The PDK used here is ASAP7 with modified .lib files: the timing, capacitance and power values were changed, while the .lef, .gds and wire RC files are unchanged. All results below are for the modified .lib, and differ from what the original PDK gives.

[config.mk]
export PLATFORM = asap7
export DESIGN_NAME = trigger_timer
export DESIGN_NICKNAME = d
export VERILOG_FILES = /design/src/rtl/trigger_timer.sv
export SDC_FILE = /design/constraint.sdc
export NUM_CORES = 1
export LEC_CHECK = 0
export ABC_AREA = 1
export BUFFER_PORTS_ARGS = -buffer_cell BUFx2_ASAP7_75t_R
export CAP_MARGIN = 10
export CORE_MARGIN = 2
export CORE_UTILIZATION = 23
export CORNER = TC
export CTS_CLUSTER_SIZE = 8
export DETAILED_ROUTE_END_ITERATION = 16
export GPL_TIMING_DRIVEN = 0
export SLEW_MARGIN = 15
export SYNTH_ARGS = -nofsm -noshare
export SYNTH_HDL_FRONTEND = slang
export SYNTH_SLANG_ARGS = --single-unit
export TC_NLDM_LIB_FILES = /design/modified/asap7sc7p5t_AO_RVT_TT_nldm_211120.lib /design/modified/asap7sc7p5t_INVBUF_RVT_TT_nldm_220122.lib /design/modified/asap7sc7p5t_OA_RVT_TT_nldm_211120.lib /design/modified/asap7sc7p5t_SIMPLE_RVT_TT_nldm_211120.lib /design/modified/asap7sc7p5t_SEQ_RVT_TT_nldm_220123.lib
[constraint.sdc]
# times in ps, capacitances in fF
create_clock -name clk -period 840 [get_ports clk]
set_input_delay 168 -clock clk [delete_from_list [all_inputs] [get_ports clk]]
set_output_delay 168 -clock clk [all_outputs]
set_load 2 [all_outputs]
[src/rtl/trigger_timer.sv]
// Arm-and-fire trigger: after en, watch masked din lines for a filtered trigger level and
// report the firing channel(s) with the elapsed ARMED cycle count, or report a timeout.
module trigger_timer #(
  parameter int   CHANNELS   = 4,
  parameter int   CNT_W      = 32,
  parameter int   FILTER     = 1,
  parameter logic TRIG_LEVEL = 1'b0,
  localparam int  HC_W       = (CHANNELS > 1) ? $clog2(CHANNELS) : 1
) (
  input  logic                clk,
  input  logic                rst,
  input  logic                en,
  input  logic [CHANNELS-1:0] mask,
  input  logic [CNT_W-1:0]    timeout,
  input  logic [CHANNELS-1:0] din,
  output logic                busy,
  output logic                valid,
  output logic                timed_out,
  output logic [CHANNELS-1:0] hit_mask,
  output logic [HC_W-1:0]     hit_chan,
  output logic [CNT_W-1:0]    count
);

  localparam int FLT_W = $clog2(FILTER + 1);
  localparam logic [FLT_W-1:0] FLT_LAST = FLT_W'(FILTER - 1);
  localparam logic [FLT_W-1:0] FLT_FULL = FLT_W'(FILTER);

  typedef enum logic {IDLE, ARMED} state_e;

  state_e              state_q, state_d;
  logic [CHANNELS-1:0] mask_l_q, mask_l_d;
  logic [CNT_W-1:0]    timeout_l_q, timeout_l_d;
  logic [CNT_W-1:0]    cnt_q, cnt_d;
  logic [FLT_W-1:0]    flt_q [CHANNELS];
  logic [FLT_W-1:0]    flt_d [CHANNELS];
  logic                valid_q, valid_d;
  logic                timed_out_q, timed_out_d;
  logic [CHANNELS-1:0] hit_mask_q, hit_mask_d;
  logic [HC_W-1:0]     hit_chan_q, hit_chan_d;
  logic [CNT_W-1:0]    count_q, count_d;
  logic [CHANNELS-1:0] match, qual;
  logic [HC_W-1:0]     low_idx;

  always_comb begin
    state_d     = state_q;
    mask_l_d    = mask_l_q;
    timeout_l_d = timeout_l_q;
    cnt_d       = cnt_q;
    flt_d       = flt_q;
    valid_d     = 1'b0;
    timed_out_d = 1'b0;
    hit_mask_d  = hit_mask_q;
    hit_chan_d  = hit_chan_q;
    count_d     = count_q;
    match       = '0;
    qual        = '0;
    low_idx     = '0;

    for (int i = 0; i < CHANNELS; i++) begin
      match[i] = mask_l_q[i] && (din[i] == TRIG_LEVEL);
      qual[i]  = match[i] && (flt_q[i] == FLT_LAST);
    end
    for (int i = CHANNELS - 1; i >= 0; i--) begin
      if (qual[i]) low_idx = HC_W'(i);
    end

    // Arming wins over any hit or timeout on the same edge, and issues no pulse.
    if (en) begin
      state_d     = ARMED;
      mask_l_d    = mask;
      timeout_l_d = timeout;
      cnt_d       = '0;
      for (int i = 0; i < CHANNELS; i++) flt_d[i] = '0;
    end else if (state_q == ARMED) begin
      for (int i = 0; i < CHANNELS; i++) begin
        if (!match[i])                flt_d[i] = '0;
        else if (flt_q[i] != FLT_FULL) flt_d[i] = flt_q[i] + FLT_W'(1);
      end
      if (|qual) begin
        valid_d    = 1'b1;
        hit_mask_d = qual;
        hit_chan_d = low_idx;
        count_d    = cnt_q;
        state_d    = IDLE;
      end else if ((timeout_l_q != '0) && (cnt_q == timeout_l_q - CNT_W'(1))) begin
        timed_out_d = 1'b1;
        count_d     = timeout_l_q;
        hit_mask_d  = '0;
        state_d     = IDLE;
      end else if (cnt_q != '1) begin
        cnt_d = cnt_q + CNT_W'(1);
      end
    end
  end

  always_ff @(posedge clk) begin
    if (rst) begin
      state_q     <= IDLE;
      mask_l_q    <= '0;
      timeout_l_q <= '0;
      cnt_q       <= '0;
      for (int i = 0; i < CHANNELS; i++) flt_q[i] <= '0;
      valid_q     <= 1'b0;
      timed_out_q <= 1'b0;
      hit_mask_q  <= '0;
      hit_chan_q  <= '0;
      count_q     <= '0;
    end else begin
      state_q     <= state_d;
      mask_l_q    <= mask_l_d;
      timeout_l_q <= timeout_l_d;
      cnt_q       <= cnt_d;
      flt_q       <= flt_d;
      valid_q     <= valid_d;
      timed_out_q <= timed_out_d;
      hit_mask_q  <= hit_mask_d;
      hit_chan_q  <= hit_chan_d;
      count_q     <= count_d;
    end
  end

  assign busy      = (state_q == ARMED);
  assign valid     = valid_q;
  assign timed_out = timed_out_q;
  assign hit_mask  = hit_mask_q;
  assign hit_chan  = hit_chan_q;
  assign count     = count_q;

endmodule

[asap7_excerpts/config.mk]
# Excerpt of asap7/config.mk
# A value set with ?= is a default, which the design's own settings replace.
export DONT_USE_CELLS          = *x1p*_ASAP7* *xp*_ASAP7*
export DONT_USE_CELLS          += SDF* ICG*
export PLACE_DENSITY ?= 0.60
export MIN_ROUTING_LAYER       ?= M2
export MIN_CLK_ROUTING_LAYER   ?= M4
export MAX_ROUTING_LAYER       ?= M7
[asap7_excerpts/tech.lef]
# Excerpt of asap7/lef/asap7_tech_1x_201209.lef
LAYER M1
  TYPE ROUTING ;
  DIRECTION VERTICAL ;
  PITCH 0.036 ;
  WIDTH 0.018 ;
END M1
LAYER M2
  TYPE ROUTING ;
  DIRECTION HORIZONTAL ;
  WIDTH 0.018 ;
  PITCH 0.045 0.036 ;
END M2
LAYER M3
  TYPE ROUTING ;
  DIRECTION VERTICAL ;
  PITCH 0.036 ;
  WIDTH 0.018 ;
END M3
LAYER M4
  TYPE ROUTING ;
  DIRECTION HORIZONTAL ;
  PITCH 0.048 ;
  WIDTH 0.024 ;
END M4
LAYER M5
  TYPE ROUTING ;
  DIRECTION VERTICAL ;
  PITCH 0.048 ;
  WIDTH 0.024 ;
END M5
LAYER M6
  TYPE ROUTING ;
  DIRECTION HORIZONTAL ;
  PITCH 0.064 ;
  WIDTH 0.032 ;
END M6
LAYER M7
  TYPE ROUTING ;
  DIRECTION VERTICAL ;
  PITCH 0.064 ;
  WIDTH 0.032 ;
  TYPE ROUTING ;
  DIRECTION VERTICAL ;
END M7
# Excerpt of asap7/lef/asap7sc7p5t_28_R_1x_220121a.lef
SITE asap7sc7p5t
  CLASS CORE ;
  SIZE 0.054 BY 0.270 ;
END asap7sc7p5t
[asap7_excerpts/setRC.tcl]
# Excerpt of asap7/setRC.tcl
# Resistance in kohm and capacitance in fF, per um of wire. Final timing uses extracted values instead.
set_layer_rc -layer M2 -resistance 4.62311E-02 -capacitance 1.84542E-01
set_layer_rc -layer M3 -resistance 3.63251E-02 -capacitance 1.53955E-01
set_layer_rc -layer M4 -resistance 2.03083E-02 -capacitance 1.89434E-01
set_layer_rc -layer M5 -resistance 1.93005E-02 -capacitance 1.71593E-01
set_layer_rc -layer M6 -resistance 1.18619E-02 -capacitance 1.76146E-01
set_layer_rc -layer M7 -resistance 1.25311E-02 -capacitance 1.47030E-01
set_wire_rc -signal -resistance 3.23151E-02 -capacitance 1.73323E-01
set_wire_rc -clock -resistance 5.13971E-02 -capacitance 1.44549E-01
[asap7_excerpts/modified/cells.lib]
/* Modified .lib (not the original ASAP7 values) */
/* Excerpt of the modified library that the flow read. It holds, for a selection of cell families,
   the type with the most instances after synthesis. It also covers part of the worst setup path
   after synthesis. Some of that path's arcs have their delay table, with only the index points near
   the path's slews and loads. Where several tables fit an arc's edges, the slowest sets its delay;
   tables that set no delay on this path are left out. Further tables are examples, with their first
   few index points only. All files have the units and conditions of the first. Other cells,
   attributes and tables are omitted. */
/* /design/modified/asap7sc7p5t_AO_RVT_TT_nldm_211120.lib (modified) */
library (asap7sc7p5t_AO_RVT_TT_nldm_211120) {
  delay_model : table_lookup;
  capacitive_load_unit (1,ff);
  leakage_power_unit : "1pW";
  time_unit : "1ps";
  voltage_unit : "1V";
  nom_voltage : 0.7;
  lu_table_template (delay_template_7x7_x1) {
    variable_1 : input_net_transition;
    variable_2 : total_output_net_capacitance;
  }
  cell (AO21x1_ASAP7_75t_R) {
    area : 0.08748;
    leakage_power () {
      value : 52.1732;
    }
    pin (Y) {
      direction : output;
      function : "(A1 * A2) + (B)";
      max_capacitance : 46.08;
    }
    pin (A1) {
      direction : input;
      capacitance : 0.494862;
    }
    pin (A2) {
      direction : input;
      capacitance : 0.507318;
    }
    pin (B) {
      direction : input;
      capacitance : 0.507956;
    }
  }
  cell (AOI21x1_ASAP7_75t_R) {
    area : 0.11664;
    pin (Y) {
      direction : output;
      function : "(!A1 * !B) + (!A2 * !B)";
      max_capacitance : 23.04;
      timing () {
        related_pin : "A1";
        timing_sense : negative_unate;
        timing_type : combinational;
        cell_rise (delay_template_7x7_x1) {
          index_1 ("5, 10, 20");
          index_2 ("0.36, 0.72, 1.44");
          values ( \
            "16.7769, 19.9144, 25.9431", \
            "19.3378, 22.4455, 28.5102", \
            "23.1587, 26.8998, 33.6394" \
          );
        }
      }
    }
    pin (A1) {
      direction : input;
      capacitance : 0.990143;
    }
    pin (A2) {
      direction : input;
      capacitance : 0.857327;
    }
    pin (B) {
      direction : input;
      capacitance : 1.00959;
    }
  }
}
/* /design/modified/asap7sc7p5t_INVBUF_RVT_TT_nldm_220122.lib (modified) */
library (asap7sc7p5t_INVBUF_RVT_TT_nldm_211120) {
  lu_table_template (delay_template_7x7_x1) {
    variable_1 : input_net_transition;
    variable_2 : total_output_net_capacitance;
  }
  cell (BUFx2_ASAP7_75t_R) {
    area : 0.0729;
    leakage_power () {
      value : 94.1339;
    }
    pin (Y) {
      direction : output;
      function : "A";
      max_capacitance : 92.16;
    }
    pin (A) {
      direction : input;
      capacitance : 0.646478;
    }
  }
  cell (BUFx3_ASAP7_75t_R) {
    area : 0.08748;
    pin (Y) {
      direction : output;
      function : "A";
      max_capacitance : 92.16;
      timing () {
        related_pin : "A";
        timing_sense : positive_unate;
        timing_type : combinational;
        cell_fall (delay_template_7x7_x1) {
          index_1 ("40, 80");
          index_2 ("5.76, 11.52, 23.04");
          values ( \
            "56.4454, 67.4291, 88.0375", \
            "71.1647, 82.5241, 103.335" \
          );
        }
      }
    }
    pin (A) {
      direction : input;
      capacitance : 0.761804;
    }
  }
  cell (INVx1_ASAP7_75t_R) {
    area : 0.04374;
    leakage_power () {
      value : 24.5562;
    }
    pin (Y) {
      direction : output;
      function : "!A";
      max_capacitance : 46.08;
    }
    pin (A) {
      direction : input;
      capacitance : 0.60133;
    }
  }
  cell (INVx3_ASAP7_75t_R) {
    area : 0.0729;
    pin (Y) {
      direction : output;
      function : "!A";
      max_capacitance : 92.16;
      timing () {
        related_pin : "A";
        timing_sense : negative_unate;
        timing_type : combinational;
        cell_fall (delay_template_7x7_x1) {
          index_1 ("80, 160, 320");
          index_2 ("5.76, 11.52");
          values ( \
            "31.8098, 45.2499", \
            "42.165, 60.9719", \
            "55.1101, 81.149" \
          );
        }
      }
    }
    pin (A) {
      direction : input;
      capacitance : 1.71385;
    }
  }
}
/* /design/modified/asap7sc7p5t_OA_RVT_TT_nldm_211120.lib (modified) */
library (asap7sc7p5t_OA_RVT_TT_nldm_211120) {
  lu_table_template (delay_template_7x7_x1) {
    variable_1 : input_net_transition;
    variable_2 : total_output_net_capacitance;
  }
  cell (OA21x2_ASAP7_75t_R) {
    area : 0.10206;
    leakage_power () {
      value : 142.258;
    }
    pin (Y) {
      direction : output;
      function : "(A1 * B) + (A2 * B)";
      max_capacitance : 92.16;
    }
    pin (A1) {
      direction : input;
      capacitance : 0.587965;
    }
    pin (A2) {
      direction : input;
      capacitance : 0.619984;
    }
    pin (B) {
      direction : input;
      capacitance : 0.607013;
    }
  }
  cell (OAI21x1_ASAP7_75t_R) {
    area : 0.11664;
    pin (Y) {
      direction : output;
      function : "(!A1 * !A2) + (!B)";
      max_capacitance : 46.08;
      timing () {
        related_pin : "A1";
        timing_sense : negative_unate;
        timing_type : combinational;
        cell_rise (delay_template_7x7_x1) {
          index_1 ("10, 20, 40, 80");
          index_2 ("2.88, 5.76, 11.52");
          values ( \
            "37.7742, 58.4049, 99.7346", \
            "43.9085, 64.5121, 105.66", \
            "56.0402, 77.1496, 117.927", \
            "73.9175, 100.71, 143.255" \
          );
        }
      }
    }
    pin (A1) {
      direction : input;
      capacitance : 1.17914;
    }
    pin (A2) {
      direction : input;
      capacitance : 1.00965;
    }
    pin (B) {
      direction : input;
      capacitance : 1.32573;
    }
  }
}
/* /design/modified/asap7sc7p5t_SIMPLE_RVT_TT_nldm_211120.lib (modified) */
library (asap7sc7p5t_SIMPLE_RVT_TT_nldm_211120) {
  lu_table_template (delay_template_7x7_x1) {
    variable_1 : input_net_transition;
    variable_2 : total_output_net_capacitance;
  }
  power_lut_template (power_template_7x7_x1) {
    variable_1 : input_transition_time;
    variable_2 : total_output_net_capacitance;
  }
  cell (AND2x2_ASAP7_75t_R) {
    area : 0.08748;
    leakage_power () {
      value : 101.854;
    }
    pin (Y) {
      direction : output;
      function : "(A * B)";
      max_capacitance : 92.16;
      timing () {
        related_pin : "A";
        timing_sense : positive_unate;
        timing_type : combinational;
        cell_rise (delay_template_7x7_x1) {
          index_1 ("5, 10");
          index_2 ("1.44, 2.88, 5.76");
          values ( \
            "32.3756, 38.3457, 48.7181", \
            "34.3938, 40.3458, 50.7581" \
          );
        }
      }
    }
    pin (A) {
      direction : input;
      capacitance : 0.44466;
    }
    pin (B) {
      direction : input;
      capacitance : 0.484216;
    }
  }
  cell (NAND2x1_ASAP7_75t_R) {
    area : 0.08748;
    leakage_power () {
      value : 52.9166;
    }
    pin (Y) {
      direction : output;
      function : "(!A) + (!B)";
      max_capacitance : 46.08;
      timing () {
        related_pin : "A";
        timing_sense : negative_unate;
        timing_type : combinational;
        cell_rise (delay_template_7x7_x1) {
          index_1 ("40, 80, 160");
          index_2 ("0.72, 1.44, 2.88");
          values ( \
            "37.1168, 44.0573, 55.9326", \
            "50.7927, 60.6346, 76.4767", \
            "70.3538, 83.7859, 105.39" \
          );
        }
      }
    }
    pin (A) {
      direction : input;
      capacitance : 1.23773;
    }
    pin (B) {
      direction : input;
      capacitance : 1.23791;
    }
  }
  cell (NOR2x1_ASAP7_75t_R) {
    area : 0.08748;
    leakage_power () {
      value : 59.9058;
    }
    pin (Y) {
      direction : output;
      function : "(!A * !B)";
      max_capacitance : 46.08;
      timing () {
        related_pin : "A";
        timing_sense : negative_unate;
        timing_type : combinational;
        cell_rise (delay_template_7x7_x1) {
          index_1 ("5, 10, 20");
          index_2 ("0.72, 1.44");
          values ( \
            "16.6181, 21.6417", \
            "19.3104, 24.3736", \
            "23.5849, 29.219" \
          );
        }
      }
    }
    pin (A) {
      direction : input;
      capacitance : 1.17159;
    }
    pin (B) {
      direction : input;
      capacitance : 1.1901;
    }
  }
  cell (OR3x1_ASAP7_75t_R) {
    area : 0.08748;
    leakage_power () {
      value : 58.284;
    }
    pin (Y) {
      direction : output;
      function : "(A) + (B) + (C)";
      max_capacitance : 46.08;
      timing () {
        related_pin : "A";
        timing_sense : positive_unate;
        timing_type : combinational;
        cell_fall (delay_template_7x7_x1) {
          index_1 ("5, 10, 20, 40");
          index_2 ("0.72, 1.44, 2.88");
          values ( \
            "27.2905, 31.1008, 37.3971", \
            "28.3927, 32.2042, 38.4804", \
            "31.4353, 35.2375, 41.5061", \
            "37.2358, 41.124, 47.4603" \
          );
        }
      }
      internal_power () {
        related_pin : "C";
        rise_power (power_template_7x7_x1) {
          index_1 ("5, 10, 20");
          index_2 ("0.72, 1.44, 2.88");
          values ( \
            "0.116884, 0.121774, 0.125994", \
            "0.112575, 0.117374, 0.122359", \
            "0.108089, 0.111842, 0.115943" \
          );
        }
      }
    }
    pin (A) {
      direction : input;
      capacitance : 0.668405;
    }
    pin (B) {
      direction : input;
      capacitance : 0.62496;
    }
    pin (C) {
      direction : input;
      capacitance : 0.625283;
    }
  }
  cell (XOR2x2_ASAP7_75t_R) {
    area : 0.16038;
    leakage_power () {
      value : 181.864;
    }
    pin (Y) {
      direction : output;
      function : "(A * !B) + (!A * B)";
      max_capacitance : 92.16;
      timing () {
        related_pin : "A";
        timing_sense : negative_unate;
        timing_type : combinational;
        when : "B";
        cell_fall (delay_template_7x7_x1) {
          index_1 ("10, 20, 40");
          index_2 ("1.44, 2.88, 5.76");
          values ( \
            "38.5358, 42.7129, 49.8665", \
            "42.391, 46.5508, 53.7293", \
            "47.8797, 52.0291, 59.2565" \
          );
        }
      }
      internal_power () {
        related_pin : "B";
        when : "!A";
        rise_power (power_template_7x7_x1) {
          index_1 ("5, 10, 20");
          index_2 ("1.44, 2.88");
          values ( \
            "0.219845, 0.226721", \
            "0.216734, 0.223989", \
            "0.213639, 0.2201" \
          );
        }
      }
    }
    pin (A) {
      direction : input;
      capacitance : 0.828753;
    }
    pin (B) {
      direction : input;
      capacitance : 0.874828;
    }
  }
}
/* /design/modified/asap7sc7p5t_SEQ_RVT_TT_nldm_220123.lib (modified) */
library (asap7sc7p5t_SEQ_RVT_TT_nldm_220123) {
  lu_table_template (delay_template_7x7) {
    variable_1 : input_net_transition;
    variable_2 : total_output_net_capacitance;
  }
  power_lut_template (passive_power_template_7x1) {
    variable_1 : input_transition_time;
  }
  cell (DFFHQNx1_ASAP7_75t_R) {
    area : 0.2916;
    leakage_power () {
      value : 98.7869;
    }
    pin (QN) {
      direction : output;
      function : "IQN";
      max_capacitance : 46.08;
      timing () {
        related_pin : "CLK";
        timing_sense : non_unate;
        timing_type : rising_edge;
        cell_fall (delay_template_7x7) {
          index_1 ("5, 10");
          index_2 ("1.44, 2.88, 5.76");
          values ( \
            "102.271, 119.069, 144.17", \
            "105.78, 122.58, 147.682" \
          );
        }
      }
    }
    pin (CLK) {
      direction : input;
      capacitance : 0.488978;
      internal_power () {
        when : "(!D * !QN)";
        fall_power (passive_power_template_7x1) {
          index_1 ("5, 10");
          values ( \
            "0.889447, 0.884128" \
          );
        }
      }
    }
    pin (D) {
      direction : input;
      capacitance : 0.575587;
    }
    ff (IQN,IQNN) {
      clocked_on : "CLK";
      next_state : "!D";
    }
  }
}
Results with the modified .lib:
# [The excerpt's cells in the synthesized netlist]
[synth_cell_usage] cell="INVx1" count=120 total_area_um2=5.249
[synth_cell_usage] cell="OR3x1" count=117 total_area_um2=10.235
[synth_cell_usage] cell="DFFHQNx1" count=113 total_area_um2=32.951
[synth_cell_usage] cell="AO21x1" count=74 total_area_um2=6.474
[synth_cell_usage] cell="NAND2x1" count=62 total_area_um2=5.424
[synth_cell_usage] cell="NOR2x1" count=61 total_area_um2=5.336
[synth_cell_usage] cell="AOI21x1" count=51 total_area_um2=5.949
[synth_cell_usage] cell="XOR2x2" count=45 total_area_um2=7.217
[synth_cell_usage] cell="AND2x2" count=42 total_area_um2=3.674
[synth_cell_usage] cell="OA21x2" count=41 total_area_um2=4.184
[synth_cell_usage] cell="BUFx2" count=40 total_area_um2=2.916
[synth_cell_usage] cell="OAI21x1" count=34 total_area_um2=3.966
[synth_cell_usage] cell="BUFx3" count=4 total_area_um2=0.350
[synth_cell_usage] cell="INVx3" count=1 total_area_um2=0.073
[synth_cell_usage] cell="types not in the excerpt (12)" count=139 total_area_um2=14.930
[synth_cell_usage] cell="total" count=944 total_area_um2=108.927

# [Cell delays on the worst setup path before layout]
# No wires, ideal clock.
[synth_launch] kind="reg-to-reg" launch_clk_at_ps=0.0
[synth_path_arcs] cell="DFFHQNx1" arc="CLK->QN" edge_in_out="rise->fall" in_slew_ps=0.0 output_load_fF=3.45 arc_delay_ps=120.5
[synth_path_arcs] cell="NAND2x1" arc="A->Y" edge_in_out="fall->rise" in_slew_ps=77.9 output_load_fF=2.65 arc_delay_ps=72.9
[synth_path_arcs] cell="OR2x2" arc="A->Y" edge_in_out="rise->rise" in_slew_ps=79.8 output_load_fF=3.32 arc_delay_ps=45.0
[synth_path_arcs] cell="OR2x2" arc="A->Y" edge_in_out="rise->rise" in_slew_ps=22.0 output_load_fF=3.26 arc_delay_ps=30.4
[synth_path_arcs] cell="OR2x2" arc="A->Y" edge_in_out="rise->rise" in_slew_ps=19.9 output_load_fF=3.89 arc_delay_ps=31.1
[synth_path_arcs] cell="XOR2x2" arc="A->Y" edge_in_out="rise->fall" in_slew_ps=22.7 output_load_fF=1.12 arc_delay_ps=42.2
[synth_path_arcs] cell="OR2x2" arc="B->Y" edge_in_out="fall->fall" in_slew_ps=15.1 output_load_fF=0.59 arc_delay_ps=25.1
[synth_path_arcs] cell="OR2x2" arc="B->Y" edge_in_out="fall->fall" in_slew_ps=8.9 output_load_fF=0.59 arc_delay_ps=23.1
[synth_path_arcs] cell="OR2x2" arc="B->Y" edge_in_out="fall->fall" in_slew_ps=8.9 output_load_fF=0.59 arc_delay_ps=23.1
[synth_path_arcs] cell="OR2x2" arc="B->Y" edge_in_out="fall->fall" in_slew_ps=8.9 output_load_fF=0.67 arc_delay_ps=23.3
[synth_path_arcs] cell="OR3x1" arc="A->Y" edge_in_out="fall->fall" in_slew_ps=9.1 output_load_fF=2.33 arc_delay_ps=35.9
[synth_path_arcs] cell="OAI21x1" arc="A1->Y" edge_in_out="fall->rise" in_slew_ps=23.9 output_load_fF=6.97 arc_delay_ps=75.7
[synth_path_arcs] cell="INVx3" arc="A->Y" edge_in_out="rise->fall" in_slew_ps=124.7 output_load_fF=6.28 arc_delay_ps=39.1
[synth_path_arcs] cell="BUFx3" arc="A->Y" edge_in_out="fall->fall" in_slew_ps=46.3 output_load_fF=6.66 arc_delay_ps=60.5
[synth_path_arcs] cell="OR3x1" arc="A->Y" edge_in_out="fall->fall" in_slew_ps=33.5 output_load_fF=0.99 arc_delay_ps=36.8
[synth_path_arcs] cell="AOI21x1" arc="A1->Y" edge_in_out="fall->rise" in_slew_ps=15.4 output_load_fF=0.58 arc_delay_ps=23.5
[synth_capture] arrival_ps=708.2 required_ps=802.8 slack_ps=94.6

Results with the modified .lib:
==> results.md <==
* Slowest-stage cell, CP: DFFHQNx2
* R2R depth at 16
* DRT Wirelength at roughly 2900 um
* Final setup vio count at 0
* DR pass1 iterations at 4
* Worst EP required at slightly below 1000 ps
* Normalized max-slew margin at 0.5356
* TritonCTS Buffers at 17
* Chip Width at roughly 26 um
* Largest net degree at the start of global routing at 17
* Area grow syn2layout at 17.01%
* Critical Path End Type: flip-flop
* Synth top area cells: DFFHQNx1, OR3x1, XOR2x2, AO21x1, AOI21x1
* Crit path max fanout at 10
* Reg-to-Reg Start: timeout_l_q[10]$_SDFFE_PP0P_
* TritonCTS clock tree: done
* Sequential fraction of the synthesis area at 0.3025
* Remaining DRCs at 0
* Fill cell total of the finished layout at 2121
* Main flop type after synthesis: DFFHQNx1
* CP Buf/Inv Count at 2
* Worst path most repeated cell: OR2x2
* RSZ-0062 raised after global routing: false
* Overall power at between 700 and 800 uW
* DP HPWL at 2432 um
* Top-area cell type share of the netlist area at 0.3025
* DR WL/cell at between 2 and 2.5 um
* Placeable core area at approximately 470 um2
* Setup slack, reg-to-reg at 24 ps
* Gr ovfl total at 0
* Inserted Diodes at 0
* Hold WC Path Type: input pin to flip-flop
* Hold Vio Cnt, Final at 0
* CTS root buf: BUFx8
* Global-route wire length before repair at 4367 um
* Leakage power figure at 0.06770 uW
* # port buffers at 83
* Distinct cells, synth at 26
* I/O Pins at 84
* Cell count after synthesis at between 900 and 1000
* GP Congestion at 0.5805
* Worst vdd ir at 2.834 mV
* Die height at 25.76 um
* Status: completed
* Final nets at 1095
* Share of cells above drive strength 1 at 0.3700
* Delay-heaviest family, CP: simple AND/OR/NAND/NOR gates
* Worst-Skew Late Latency at between 150 and 200 ps
* Longest Clk Path Bufs at 2
* Actual slew at the worst max-slew pin at 148.6 ps
* Crit Path Class: flip-flop to flip-flop
* R2R Path End: cnt_q[4]$_SDFFE_PP0P_
* All-Layer GR Usage at 0.05244
* Slew Limit Fails at 0
* HP Start: timeout[24]
* Synthesized cell area at about 110 um2
* Synth area leader: DFFHQNx1
* Final ANT Viol Nets at 0
* Setup TNS Final at 0 ps
* CP max stage delay at 164 ps
* Die area at between 600 and 700 um2
* Flops & latches, synth at between 100 and 150
* Min Tclk post-route at 815.7 ps
* Pwr/cell area at just over 6000 nW/um2
* Period utilization at 0.9710
* Min-Delay Endpoint: timeout_l_q[24]$_SDFFE_PP0P_
* YS warnings at 1
* Via Count at 8446
* H-tree level count at 4
* # clock sinks at approximately 110
* Number of global-route vias before repair at about 7500
* Syn_nets at 987
* Max Cap Viol at 0
* Ys async rst share at 0
* Mean number of vias per cell at 6.895
* Max frequency at 1226 MHz
* CP startpoint kind: flip-flop
* Row count at 80
* Initial core utilization at 0.2323
* CP cell instances: NAND2x1 -> OR2x2 -> OR2x2 -> OR2x2 -> XOR2x2 -> OR2x2 -> OR2x2 -> OR2x2 -> OR2x2 -> OR3x1 -> NOR2x2 -> OR3x1 -> BUFx2 -> INVx2 -> AOI21x1 -> NOR2x1
* Hold Path Depth at 2
* Setup Skew at 17.70 ps
* Initial DRC Count at 185
* Critical path data arrival time at roughly 940 ps
* Reg clk slew, reported paths at about 23 ps
* Syn_area_per_cell at approximately 0.12 um2
## Yosys cell counts (28+ instances only)
cell type	number
OR3x1	117
OR4x1	28
AND2x2	42
OA21x2	41
AO21x1	74
BUFx2	40
OR2x2	53
OAI21x1	34
DFFHQNx1	113
INVx1	120
XOR2x2	45
NAND2x1	62
AOI21x1	51
NOR2x1	61
## cell type report
| cell class | count | area, um2 | share of cell area |
|---|---|---|---|
| Buffer | 47 | 3.674 | 0.02883 |
| Clock buffer | 23 | 6.503 | 0.05102 |
| Tap cell | 160 | 4.666 | 0.03660 |
| Multi-Input combinational cell | 662 | 67.02 | 0.5259 |
| Clock inverter | 9 | 0.6124 | 0.004804 |
| Timing Repair Buffer | 89 | 6.576 | 0.05159 |
| Inverter | 122 | 5.380 | 0.04221 |
| Sequential cell | 113 | 33.02 | 0.2591 |
## kinds of logic after synthesis
family	share of synthesized area
and+or+nand+nor	0.3071
AOI/OAI and AO/OA	0.2150
buffers and inverters	0.08272
DFF	0.3025
xor gates and xnor gates	0.09276
## cells in the final DEF (no fill, tap or decap), drive strengths merged, types with 45 or more instances in the layout
| master | count |
|---|---|
| BUF | 159 |
| INV | 131 |
| OR3 | 117 |
| DFFHQN | 113 |
| AO21 | 74 |
| NAND2 | 62 |
| NOR2 | 61 |
| OR2 | 53 |
| AOI21 | 51 |
| XOR2 | 45 |
## power breakdown
part / internal (uW) / total, uW / leakage [uW] / switching, uW
Sequential: 256 / 265 / 0.0109 / 8.30
Clock: 297 / 384 / 0.00733 / 87.1
Combinational: 74.2 / 132 / 0.0495 / 57.5
Total: 627 / 780 / 0.0677 / 153
## sequential cells by signal, summed over array words and instances (netlist names)
register / flops
busy: 1
cnt_q: 32
count: 32
flt_q: 4
hit_chan: 2
hit_mask: 4
mask_l_q: 4
timed_out: 1
timeout_l_q: 32
valid: 1
## worst max-delay path by stage
stage | from | endpoint | slack (ps) | depth (start not counted)
after floorplan | timeout_l_q[0]$_SDFFE_PP0P_ | count[16]$_SDFFE_PP0P_ | 95 | 15
after CTS | timeout_l_q[11]$_SDFFE_PP0P_ | cnt_q[8]$_SDFFE_PP0P_ | 5 | 15
after detailed placement | timeout_l_q[14]$_SDFFE_PP0P_ | count[7]$_SDFFE_PP0P_ | -6 | 15
final | timeout_l_q[10]$_SDFFE_PP0P_ | cnt_q[4]$_SDFFE_PP0P_ | 24 | 16
after global placement | timeout_l_q[14]$_SDFFE_PP0P_ | count[7]$_SDFFE_PP0P_ | -5 | 15
after global routing | timeout_l_q[1]$_SDFFE_PP0P_ | count[28]$_SDFFE_PP0P_ | 2 | 15
## worst register-to-register path, stage by stage (launching register included)
cell and delay (ps):
DFFHQNx2 164, NAND2x1 69, OR2x2 38, OR2x2 30, OR2x2 34, XOR2x2 45, OR2x2 26, OR2x2 23
OR2x2 25, OR2x2 24, OR3x1 42, NOR2x2 49, OR3x1 29, BUFx2 55, INVx2 49, AOI21x1 52
NOR2x1 37
## metal layers
layer | global-route usage | up-vias | wire length [um]
M7 | 0 | - | 0
M6 | 0 | 0 | 0
M5 | 0.01263 | 0 | 82
M4 | 0.01836 | 73 | 242
M3 | 0.1066 | 437 | 1451
M2 | 0.1168 | 4597 | 1171
M1 | - | 3339 | -
## per-stage QoR
step                        util  std cells  setup slack, ps  hold slack [ps]  cell area [um2]
after floorplan                -        944            94.64            131.7            108.9
after global placement    0.2552       1187           -5.173            145.2            119.6
after detailed placement  0.2552       1187           -6.328            145.5            119.6
after CTS                 0.2706       1220            5.260            54.31            126.9
after global routing      0.2718       1225            1.868            52.31            127.5
final                     0.2718       1225            24.33            55.46            127.5
## repair_timing
action,in CTS,in global routing
hold buffers,0,0
setup endpoints to repair,35,22
setup buffers,1,5
resized for setup,3,5
pin swaps,1,2
Note: power is estimated with default switching activity, not from simulation.
